**config.mk**
```make
export PLATFORM = asap7
export DESIGN_NAME = parity_word_rx
export DESIGN_NICKNAME = d
export VERILOG_FILES = /design/src/rtl/parity_pkg.sv /design/src/rtl/parity_word_rx.sv
export SDC_FILE = /design/constraint.sdc
export NUM_CORES = 1
export LEC_CHECK = 0
export BUFFER_PORTS_ARGS = -buffer_cell BUFx2_ASAP7_75t_R
export CAP_MARGIN = 15
export CORE_MARGIN = 1
export CORE_UTILIZATION = 42
export CORNER = WC
export CTS_BUF_LIST = BUFx2_ASAP7_75t_R
export DETAILED_ROUTE_END_ITERATION = 12
export MAX_ROUTING_LAYER = M5
export SLEW_MARGIN = 5
export SYNTH_ARGS = -nofsm -noshare
export SYNTH_HDL_FRONTEND = slang
export SYNTH_SLANG_ARGS = --single-unit
```
**constraint.sdc**
```tcl
# times in ps, capacitances in fF
create_clock -name clock -period 530 [get_ports clock]
set_input_delay 79.5 -clock clock [delete_from_list [all_inputs] [get_ports clock]]
set_output_delay 79.5 -clock clock [all_outputs]
set_load 2 [all_outputs]
```
**src/rtl/parity_pkg.sv**
```systemverilog
// Shared definitions for the parity word receiver and its matching generator:
// state encoding, byte width and the parity calculation both ends must agree on.
package parity_pkg;

   localparam int BYTE_W = 8;
   localparam int MAX_WORD_W = 512;
   localparam logic [7:0] ERR_MAX = 8'hFF;

   typedef enum logic {
      COLLECT = 1'b0,
      HOLD    = 1'b1
   } rx_state_e;

   // Zero padding a narrower word up to MAX_WORD_W leaves the XOR unchanged.
   function automatic logic calcParity(input logic [MAX_WORD_W-1:0] data,
                                       input logic oddParity);
      return (^data) ^ oddParity;
   endfunction

endpackage

```
**src/rtl/parity_word_rx.sv**
```systemverilog
// Assembles NUM_BYTES little-endian byte beats into one word, checks its parity
// bit on the last beat and holds the result until downstream takes it.
module parity_word_rx
   import parity_pkg::*;
#(
   parameter int NUM_BYTES  = 8,
   parameter int ODD_PARITY = 0
) (
   input  logic                        clock,
   input  logic                        reset,
   input  logic [BYTE_W-1:0]           byte_in,
   input  logic                        parity_in,
   input  logic                        byte_valid,
   output logic                        byte_ready,
   output logic [BYTE_W*NUM_BYTES-1:0] word_data,
   output logic                        parity_err,
   output logic                        word_valid,
   input  logic                        word_ready,
   output logic [7:0]                  err_count
);

   localparam int WORD_W = BYTE_W * NUM_BYTES;
   localparam int IDX_W = (NUM_BYTES > 1) ? $clog2(NUM_BYTES) : 1;
   localparam logic [IDX_W-1:0] LAST_IDX = IDX_W'(NUM_BYTES - 1);
   localparam logic ODD_SEL = (ODD_PARITY != 0);

   rx_state_e         state_q, state_d;
   logic [IDX_W-1:0]  idx_q, idx_d;
   logic [WORD_W-1:0] word_q, word_d;
   logic              perr_q, perr_d;
   logic [7:0]        errCnt_q, errCnt_d;
   logic              beatAccept;
   logic              wordAccept;

   // The parity check sees the word including the byte arriving on this beat.
   always_comb begin
      state_d    = state_q;
      idx_d      = idx_q;
      word_d     = word_q;
      perr_d     = perr_q;
      errCnt_d   = errCnt_q;
      beatAccept = (state_q == COLLECT) && byte_valid;
      wordAccept = (state_q == HOLD) && word_ready;

      if (beatAccept) begin
         word_d[idx_q*BYTE_W +: BYTE_W] = byte_in;
         if (idx_q == LAST_IDX) begin
            idx_d   = '0;
            perr_d  = calcParity(MAX_WORD_W'(word_d), ODD_SEL) != parity_in;
            state_d = HOLD;
         end else begin
            idx_d = idx_q + IDX_W'(1);
         end
      end

      if (wordAccept) begin
         state_d = COLLECT;
         if (perr_q && (errCnt_q != ERR_MAX)) begin
            errCnt_d = errCnt_q + 8'd1;
         end
      end
   end

   always_ff @(posedge clock) begin
      if (reset) begin
         state_q  <= COLLECT;
         idx_q    <= '0;
         word_q   <= '0;
         perr_q   <= 1'b0;
         errCnt_q <= '0;
      end else begin
         state_q  <= state_d;
         idx_q    <= idx_d;
         word_q   <= word_d;
         perr_q   <= perr_d;
         errCnt_q <= errCnt_d;
      end
   end

   assign byte_ready = (state_q == COLLECT);
   assign word_valid = (state_q == HOLD);
   assign word_data  = word_q;
   assign parity_err = perr_q;
   assign err_count  = errCnt_q;

endmodule

```
-- After elaboration in Yosys (flattened, before gate mapping)
Index checks and enable logic that the tools add are counted.
- latch bits: 0
- output and inout bits: 75
- memories kept: 0
- input port bits: 13
- ROM bits: 0
- bits in writable memories: 0
- bits in registers: 77
- $lt $le $gt $ge: 0
- $mul: 0
- divide/modulo/power cells: 0
- add/sub/neg operators: 3
- reductions and logical operators: 7
- bitwise operators: 1
- multiplexer cells: 2
- equality and inequality tests: 3
- shift-type cells: 2
- operators with widths (cell ; number):
    $reduce_xor 512->1 ; 1
    $bwmux 64 ; 1
    $shift 8x34->64 const A ; 1
    $shiftx 8x34->64 ; 1
    $neg 6->34 ; 1
    $add 8x1->8 const B ; 1
    $ne 8x8->1 const B ; 1
    $reduce_and 2->1 ; 2
    $add 3x1->3 const B ; 1
    $eq 3x3->1 const B ; 1
    $logic_and 1x1->1 ; 3
    $mux 3 ; 1
    $reduce_or 2->1 ; 1
    $ne 1x1->1 ; 1
    $not 1->1 ; 1

-- Longest topological paths before layout
Gate-level depths: netlist of the first run.
- depth after elaboration: 5
- gate-level depth with buffers: 12
- depth with buffers taken out: 9

-- Worst setup path before layout of the first run
OpenSTA, ideal clock, no wires.
- path kind: flip-flop to flip-flop
- start point: register idx_q[1]
- end point: register perr_q (netlist: parity_err)
- buffers on the path: 2
- setup slack: -76.9 ps
- stages on the path, launching flop included: 12
- data required time: 520.2 ps
- arrival: 597.1 ps
- period minus slack after synthesis: 606.9 ps
- path through: DFFHQNx1 > BUFx6f > OR2x2 > BUFx6f > OA21x2 > OR4x1 > OA211x2 > OR4x1 > OA211x2 > AO211x2 > OA211x2 > OA31x2
- word-level cells in the longest chain between the ends: 5
- elaborated cells between the ends (all ways): 8
- classes of those cells: 1 x add/sub; 2 x eq/ne; 2 x shift; 1 x mux; 2 x reduce/logical
- RTL lines (what ; line ; source):
    start: declaration ; parity_word_rx.sv:28 ; logic [IDX_W-1:0] idx_q, idx_d;
    start signal: assignment ; parity_word_rx.sv:73 ; idx_q <= idx_d;
    $neg 6->34 ; parity_word_rx.sv:46 ; word_d[idx_q*BYTE_W +: BYTE_W] = byte_in;
    $shiftx 8x34->64 / $shift 8x34->64 (equally long branches) ; parity_word_rx.sv:46 ;
    $bwmux 64 ; parity_word_rx.sv:46 ;
    $reduce_xor 512->1 ; parity_pkg.sv:17 ; return (^data) ^ oddParity;
    $ne 1x1->1 ; parity_word_rx.sv:49 ; perr_d = calcParity(MAX_WORD_W'(word_d), ODD_SEL) != parity_in;
    end signal: assignment ; parity_word_rx.sv:75 ; perr_q <= perr_d;
    end: declaration ; parity_word_rx.sv:30 ; logic perr_q, perr_d;
Parallel ways exist; a longest one is shown, timed or not.
A chain may end at the register's enable or synchronous reset.

-- Worst setup path after layout of the first run
- start point: register idx_q[0]
- end point: register perr_q (netlist: parity_err)
Same word-level chain as after synthesis.

==> results of run 1 <==
## final cells by class
class | instances | area, um^2 | share of cell area
Timing Repair Buffer | 279 | 22.0 | 0.194
Multi-Input combinational cell | 505 | 60.3 | 0.533
Inverter | 88 | 3.91 | 0.0346
Clock buffer | 10 | 0.729 | 0.00645
Tap cell | 108 | 3.15 | 0.0279
Clock inverter | 6 | 0.481 | 0.00426
Sequential cell | 77 | 22.5 | 0.199
## synth_stat cells, types with 6 or more instances
cell,instances
NAND2x1,42
AO211x2,23
OA31x2,6
AND3x1,29
AO21x1,54
AOI21x1,6
OR3x1,26
AOI221x1,9
XNOR2x2,37
BUFx2,72
OA21x2,34
OAI21x1,9
OR4x1,14
NOR2x1,27
BUFx3,7
OA211x2,54
XOR2x2,13
AND4x1,21
AND2x2,36
AOI211x1,16
OR2x2,13
AO221x1,12
DFFHQNx1,77
INVx1,86
## cell families after synthesis
family | after synthesis | share of synthesized area
buffers and inverters | 173 | 0.114
AOI/OAI and AO/OA | 240 | 0.345
xor gates and xnor gates | 50 | 0.0863
DFF | 77 | 0.242
and+or+nand+nor | 215 | 0.213
## where the power goes
part           total [W]  switching, W  leakage, nW  internal (W)
Clock          0.0000723     0.0000529         16.9     0.0000194
Combinational   0.000139     0.0000671         1420     0.0000708
Sequential      0.000143    0.00000287          200      0.000140
## flip-flops by register name, indices dropped and copies added, names as in the netlist
name,count
parity_err,1
err_count,8
word_valid,1
word_data,64
idx_q,3
## critical path: stages (launching register included)
cell,delay (ps)
DFFHQNx2,119
BUFx6f,51
OR3x2,78
BUFx6f,40
AO211x2,36
AO221x1,48
OA211x2,63
OA211x2,56
NOR3x1,35
OA211x2,50
OA31x2,38
## metrics by stage
| step | setup slack [ps] | instance area (um^2) | total power (W) | std cells |
|---|---|---|---|---|
| 2_1_floorplan | -75.2 | 92.9 | 0.000252 | 755 |
| 3_5_place_dp | -101 | 110 | 0.000285 | 1048 |
| 6_report | -108 | 113 | 0.000355 | 1073 |
| 5_1_grt | -121 | 113 | 0.000366 | 1073 |
| 3_3_place_gp | -97.1 | 110 | 0.000284 | 1048 |
| 4_1_cts | -104 | 113 | 0.000355 | 1072 |
## per-layer routing
| metal | up-vias | global-route usage |
|---|---|---|
| M1 | 3036 | - |
| M2 | 4184 | 0.236 |
| M3 | 445 | 0.218 |
| M4 | 89 | 0.0267 |
| M5 | 0 | 0.0283 |
| M6 | 0 | - |
| M7 | - | - |
## final timing paths
kind                            depth (start not counted)  slack (ps)            end           from
worst min register to register                          1          92  word_data[18]  word_data[18]
worst max-delay path                                   10        -108     parity_err       idx_q[0]
worst min-delay path                                    4          30     word_valid     word_ready
worst max register to register                         10        -108     parity_err       idx_q[0]
## cells in the final DEF (no fill, tap or decap), types with 4 or more instances in the layout
| cell type | count |
|---|---|
| OR3x1 | 23 |
| OA211x2 | 54 |
| AND2x2 | 35 |
| AO221x1 | 12 |
| OR2x2 | 13 |
| NOR2x1 | 27 |
| OR4x1 | 14 |
| AND3x1 | 27 |
| AO21x1 | 54 |
| AO31x2 | 4 |
| AOI21x1 | 6 |
| NAND2x1 | 42 |
| AOI221x1 | 9 |
| OAI22x1 | 5 |
| XOR2x2 | 13 |
| AOI22x1 | 4 |
| OA31x2 | 6 |
| AND4x1 | 20 |
| OAI21x1 | 9 |
| BUFx6f | 17 |
| AO211x2 | 23 |
| INVx1 | 85 |
| DFFHQNx1 | 74 |
| BUFx2 | 245 |
| BUFx3 | 27 |
| OA21x2 | 34 |
| AOI211x1 | 16 |
| XNOR2x2 | 37 |
## repair_timing
item	in CTS	in global routing
pin swaps	6	0
hold buffers	0	1
endpoints found under the hold margin	0	1
setup endpoints to repair	1	1
setup buffers	8	0
gates resized for setup	16	0
==> metrics.cfg, run 1 <==
[detailed_routing]
drt-wirelength-per-cell_um=2.30
wl_m2_um=960
top_layer_used=M5
detail_route.iter0.violations=150
num_vias=7754
ant_nets=0
via_per_inst=7.23
firstDrtPassIters=4
wl_m4_um=196
wl_m3_um=1230
drt-total-wl_um=2470
drc=0

[cts]
clk_latency_ps=110
cts_inserted_buffers=9
worst_setup_hold_path_clk_slew_ps=67
cts_buffer_depth=2
clock_sinks=77
cts-root-buf=BUFx2
cts_tree=done
cts_max_level=3

[sta]
fmax_mhz=1570
setup_tns_ps=-108
drv_slew=0
fin_ws_ps=-108
setup_viol=1
whs_ps=30.3
max_slew_margin=0.402
grt_setup_unrepaired=true
period_share=1.20
tightest_slew_ps=191
fin_worst_skew_ps=12.7
min_period_ps=638
finalHoldViolCount=0

[finish]
diodes=0
fill_cells=1202
syn2layout_area_growth_pct=21.7
fin_nets=973
final_util=0.524
drive_above_1_share=0.550

[grt]
grt_pass1_vias=7268
grt_pass1_wl_um=3770
grt_max_degree=38
track_usage=0.137
overflow=0

[setup_path]
critical_path_class=register to register
crit_required_ps=615
path_max_fanout=17
cp_data_arrival_time_ps=723
critPathLaunchType=register
crit_path_end_kind=register

[placed_design]
io_buffers=87
place_congestion=0.654
dp.final_hpwl_um=2010

[synth]
syn_nets=768
synthCells=755
synth-seq-area-share=0.242
synth_top_cell_by_area=DFFHQNx1
ys_types=36
synth_area_per_cell_um2=0.123
synth_area_leaders=DFFHQNx1, OA211x2, XNOR2x2
synth_ff_type=DFFHQNx1
syn_area_um2=92.9
synth_top_area_frac=0.242
ys_warn_count=1
synth-seq-cells=77
async_flop_share=0

[floorplan]
die_h_um=16.9
initial_core_util=0.431
core-area_um2=216
die_w_um=16.9
io_pins=88
rows=54
die-area_um2=285

[power_and_ir_drop]
p_per_area_nw_per_um2=3140
p_leak_nw=1640
irDropWorstVdd_mv=1.01

[outcome]
violations=setup timing
outcome=finished, violations left

[run]
max-cap-violations=0

[min_path]
hold_path.class=primary input to register

Power figures use the tool's default switching activity.
==> inputs of run 2 (changes only) <==
--- a/config.mk
+++ b/config.mk
@@ -10,7 +10,9 @@
 export CORE_MARGIN = 1
-export CORE_UTILIZATION = 42
+export CORE_UTILIZATION = 50
 export CORNER = WC
 export CTS_BUF_LIST = BUFx2_ASAP7_75t_R
+export CTS_CLUSTER_DIAMETER = 5
 export DETAILED_ROUTE_END_ITERATION = 12
 export MAX_ROUTING_LAYER = M5
+export PLACE_DENSITY = 0.75
 export SLEW_MARGIN = 5
==> constraint.sdc (replaced) <==
# times in ps, capacitances in fF
create_clock -name clock -period 530 [get_ports clock]
set_input_delay 106 -clock clock [delete_from_list [all_inputs] [get_ports clock]]
set_output_delay 106 -clock clock [all_outputs]
set_load 2 [all_outputs]
==> metrics.cfg, run 2 (synthesized netlist as in run 1, its figures left out) <==
[setup_path]
r2r_cells=10
crit_path_end_kind=register
rrSetupSlack_ps=-120
path_max_fanout=8
r2r-end=parity_err
crit_start=idx_q[0]
crit_path_end=parity_err
critPathLaunchType=register
r2r_start=idx_q[0]
critical_path_class=register to register
crit_required_ps=618
cp_data_arrival_time_ps=738

[detailed_routing]
drt-total-wl_um=2380
drt-wirelength-per-cell_um=2.26
ant_nets=0
firstDrtPassIters=4
via_per_inst=7.42
detail_route.iter0.violations=165
drc=0
num_vias=7826

[sta]
finalHoldViolCount=0
period_share=1.23
grt_setup_unrepaired=true
setup_viol=1
tightest_slew_ps=199
fin_worst_skew_ps=11.8
fmax_mhz=1540
setup_tns_ps=-120
max_slew_margin=0.377
min_period_ps=650
fin_ws_ps=-120
whs_ps=37.8
drv_slew=0

[placed_design]
pre_cts_ws_ps=-119
dpl_cell_area_um2=109
place_congestion=0.691
io_buffers=87
dp.final_hpwl_um=1900

[cts]
cts_inserted_buffers=9
cts-root-buf=BUFx2
clk_latency_ps=105
cts_tree=done
holdBufCountCts=0
clock_sinks=77
cts_max_level=3
cts_buffer_depth=2
worst_setup_hold_path_clk_slew_ps=64

[power_and_ir_drop]
p_leak_nw=1640
comb_power_share=0.396
p_per_area_nw_per_um2=3150
p_sw_frac=0.344
pwr-share-clk=0.199
irDropWorstVdd_mv=1.10
p_sw_w=0.000122
p_int_w=0.000231
seqPwrFrac=0.404

[finish]
fin_nets=963
layout_common_cells=BUFx2, INVx1, DFFHQNx1
diodes=0
fill_cells=915
drive_above_1_share=0.547
final_util=0.617
final_common_cell=BUFx2
largest_register_ffs=64
final_area_um2=113
syn2layout_area_growth_pct=21.5

[floorplan]
core-area_um2=183
rows=50
initial_core_util=0.508
die-area_um2=244
io_pins=88
die_h_um=15.6
die_w_um=15.6

[min_path]
hold_path.class=primary input to register

[outcome]
violations=setup timing
outcome=finished, violations left

[run]
max-cap-violations=0

[grt]
grt_pass1_vias=7217
grt_pass1_wl_um=3630
grt_max_degree=39
overflow=0
track_usage=0.152

run 2: layer usage:
| metal | vias up | wire length [um] | track usage |
|---|---|---|---|
| M5 | 0 | 83 | 0.0281 |
| M4 | 97 | 241 | 0.0280 |
| M6 | 0 | 0 | - |
| M7 | - | 0 | - |
| M2 | 4205 | 847 | 0.253 |
| M1 | 3015 | - | - |
| M3 | 509 | 1210 | 0.253 |
run 2: through the flow:
| step | cells | power [W] |
|---|---|---|
| 2_1_floorplan | 755 | 0.000252 |
| 3_3_place_gp | 1025 | 0.000280 |
| 3_5_place_dp | 1025 | 0.000282 |
| 4_1_cts | 1053 | 0.000352 |
| 5_1_grt | 1055 | 0.000364 |
| 6_report | 1055 | 0.000355 |
run 2: how the worst min path moves through the flow:
stage | start | to | slack (ps) | cells past startpoint
after floorplan | word_data[32] | word_data[32] | 88 | 1
after global routing | word_ready | word_valid | 28 | 3
after global placement | word_data[18] | word_data[18] | 96 | 1
after CTS | word_ready | word_valid | 34 | 3
after detailed placement | word_data[32] | word_data[32] | 96 | 1
final | word_ready | word_valid | 38 | 3
run 2: area by class of cell:
class | count | area (um^2) | area share
Clock inverter | 6 | 0.481 | 0.00426
Timing Repair Buffer | 269 | 21.7 | 0.193
Sequential cell | 77 | 22.5 | 0.199
Tap cell | 100 | 2.92 | 0.0258
Multi-Input combinational cell | 505 | 60.6 | 0.537
Inverter | 88 | 3.92 | 0.0348
Clock buffer | 10 | 0.729 | 0.00646
run 2: power by group through the flow:
stage                     Sequential [W]  Clock [W]  Combinational (W)
final                           0.000144  0.0000707           0.000141
after global routing            0.000144  0.0000751           0.000145
after CTS                       0.000144  0.0000710           0.000138
after detailed placement        0.000149          0           0.000132
after global placement          0.000149          0           0.000130
after floorplan                 0.000149          0           0.000103
run 2: timing repair:
action	CTS	global route
gates resized for setup	26	2
setup endpoints to repair	1	1
setup buffers	11	2
endpoints found under the hold margin	0	0
pin swaps	17	3
gates cloned	1	0
run 2: critical path: stages (launching register included):
cell and delay [ps]:
DFFHQNx2 139, BUFx6f 50, OR3x1 67, BUFx6f 41, AO211x2 36, AO221x1 49, OA211x2 62, OA211x2 62
OA21x2 50, AOI211x1 27, OA31x2 45
==> inputs of run 3 (changes only) <==
- BUFFER_PORTS_ARGS: -buffer_cell BUFx2_ASAP7_75t_R -> not set
- DONT_BUFFER_PORTS: not set -> 1
- PLACE_DENSITY: 0.75 -> 0.68
- clock period: 530 -> 620 ps (I/O delays scaled with it)
==> metrics.cfg, run 3 (synthesized netlist as in run 1, its figures left out) <==
[setup_path]
r2r_start=idx_q[2]
path_max_fanout=7
crit_start=idx_q[2]
crit_required_ps=729
rrSetupSlack_ps=-24
cp_cell_sequence=BUFx6f > BUFx6f > AND4x1 > AOI21x1 > OR3x1 > OA211x2 > OA211x2 > OA211x2 > AO211x2 > OA211x2 > OA31x2
critical_path.max_stage_delay_ps=129
r2r-end=parity_err
critPathLaunchType=register
r2r_cells=11
critical_path_class=register to register
crit_path_top_delay_cell=DFFHQNx2
crit_path_end_kind=register
cp_common_cell=OA211x2
cp_data_arrival_time_ps=752

[min_path]
min_path_cells=2
hp-start=reset
hold_path.class=primary input to register
min_to=idx_q[2]

[cts]
cts_max_level=3
clock_sinks=77
cts_tree=done
cts_inserted_buffers=9
clk_latency_ps=106
cts_buffer_depth=2
worst_setup_hold_path_clk_slew_ps=66
cts-root-buf=BUFx2

[detailed_routing]
detail_route.iter0.violations=216
drt-wirelength-per-cell_um=2.71
ant_nets=0
via_per_inst=8.36
num_vias=7263
firstDrtPassIters=4
drt-total-wl_um=2360
drc=0

[floorplan]
core-area_um2=183
io_pins=88
initial_core_util=0.508
die-area_um2=244
rows=50
die_h_um=15.6
die_w_um=15.6

[sta]
finalHoldViolCount=0
fmax_mhz=1550
period_share=1.04
fin_worst_skew_ps=10.8
drv_slew=0
grt_setup_unrepaired=true
max_slew_margin=0.313
tightest_slew_ps=220
min_period_ps=644
fin_ws_ps=-23.6
setup_viol=1

[power_and_ir_drop]
p_sw_frac=0.344
p_per_area_nw_per_um2=2900
comb_power_share=0.360
seqPwrFrac=0.431
irDropWorstVdd_mv=0.892
p_leak_nw=1310
p_int_w=0.000186
p_sw_w=0.0000983
pwr-share-clk=0.209

[finish]
final_common_cell=INVx1
stdcell_count=869
drive_above_1_share=0.433
fill_cells=929
final_util=0.538
largest_register_ffs=64
syn2layout_area_growth_pct=5.96
layout_common_cells=INVx1, DFFHQNx1, BUFx2
diodes=0
fin_nets=778

[placed_design]
place_congestion=0.705
place_inst=841
io_buffers=0
dp.final_hpwl_um=1770

[grt]
grt_pass1_wl_um=3530
overflow=0
grt_pass1_vias=6462
track_usage=0.150
grt_max_degree=46

[run]
max-cap-violations=0

[outcome]
outcome=finished, violations left
violations=setup timing

run 3: routing by layer:
layer | GRT usage | share of wire | wire (um)
M7 | - | 0 | 0
M6 | - | 0 | 0
M5 | 0.0315 | 0.037 | 88
M4 | 0.0396 | 0.12 | 287
M3 | 0.232 | 0.48 | 1140
M2 | 0.256 | 0.36 | 840
run 3: how the worst max path moves through the flow:
stage | to | slack (ps) | cells after the start
detailed placement | parity_err | -9 | 10
floorplan | parity_err | 0.3 | 10
CTS | parity_err | -14 | 10
finish | parity_err | -24 | 11
global route | parity_err | -31 | 11
global placement | parity_err | -2 | 10
run 3: repair_timing:
item	CTS	global route
endpoints found under the setup margin	1	1
resized for setup	6	10
endpoints found under the hold margin	5	7
hold buffers	1	2
gates cloned	1	0
pin swaps	3	11
setup buffers	3	6
run 3: per-stage QoR:
step	power, W	worst slack, ps	instance area [um^2]	TNS [ps]	hold slack (ps)
after CTS	0.000282	-13.5	97.3	-13.5	3.60
after global placement	0.000225	-1.83	95.4	-1.83	93.2
after detailed placement	0.000226	-9.35	95.4	-9.35	94.1
after floorplan	0.000215	0.293	93.0	0	88.2
final	0.000285	-23.6	98.4	-23.6	15.9
after global routing	0.000293	-30.8	98.4	-30.8	5.01
run 3: area by class of cell:
type                            count  area (um^2)  share of cell area
Inverter                           88         3.94              0.0400
Clock inverter                      6        0.671             0.00681
Tap cell                          100         2.92              0.0296
Timing Repair Buffer               84         7.51              0.0763
Multi-Input combinational cell    505         60.2               0.612
Sequential cell                    77         22.5               0.229
Clock buffer                        9        0.656             0.00667
run 3: power groups by stage:
stage	clock [W]	sequential, W	combinational (W)
after floorplan	0	0.000127	0.0000883
after global placement	0	0.000128	0.0000970
after detailed placement	0	0.000128	0.0000982
after CTS	0.0000600	0.000123	0.0000993
after global routing	0.0000636	0.000123	0.000106
final	0.0000597	0.000123	0.000103
run 3: worst max-delay path: cells and delay by family, from the launching register on:
kind,cells,cell delay (ps)
AOI/OAI and AO/OA,7,332
buffers and inverters,2,76
DFF,1,129
and+or+nand+nor,2,106
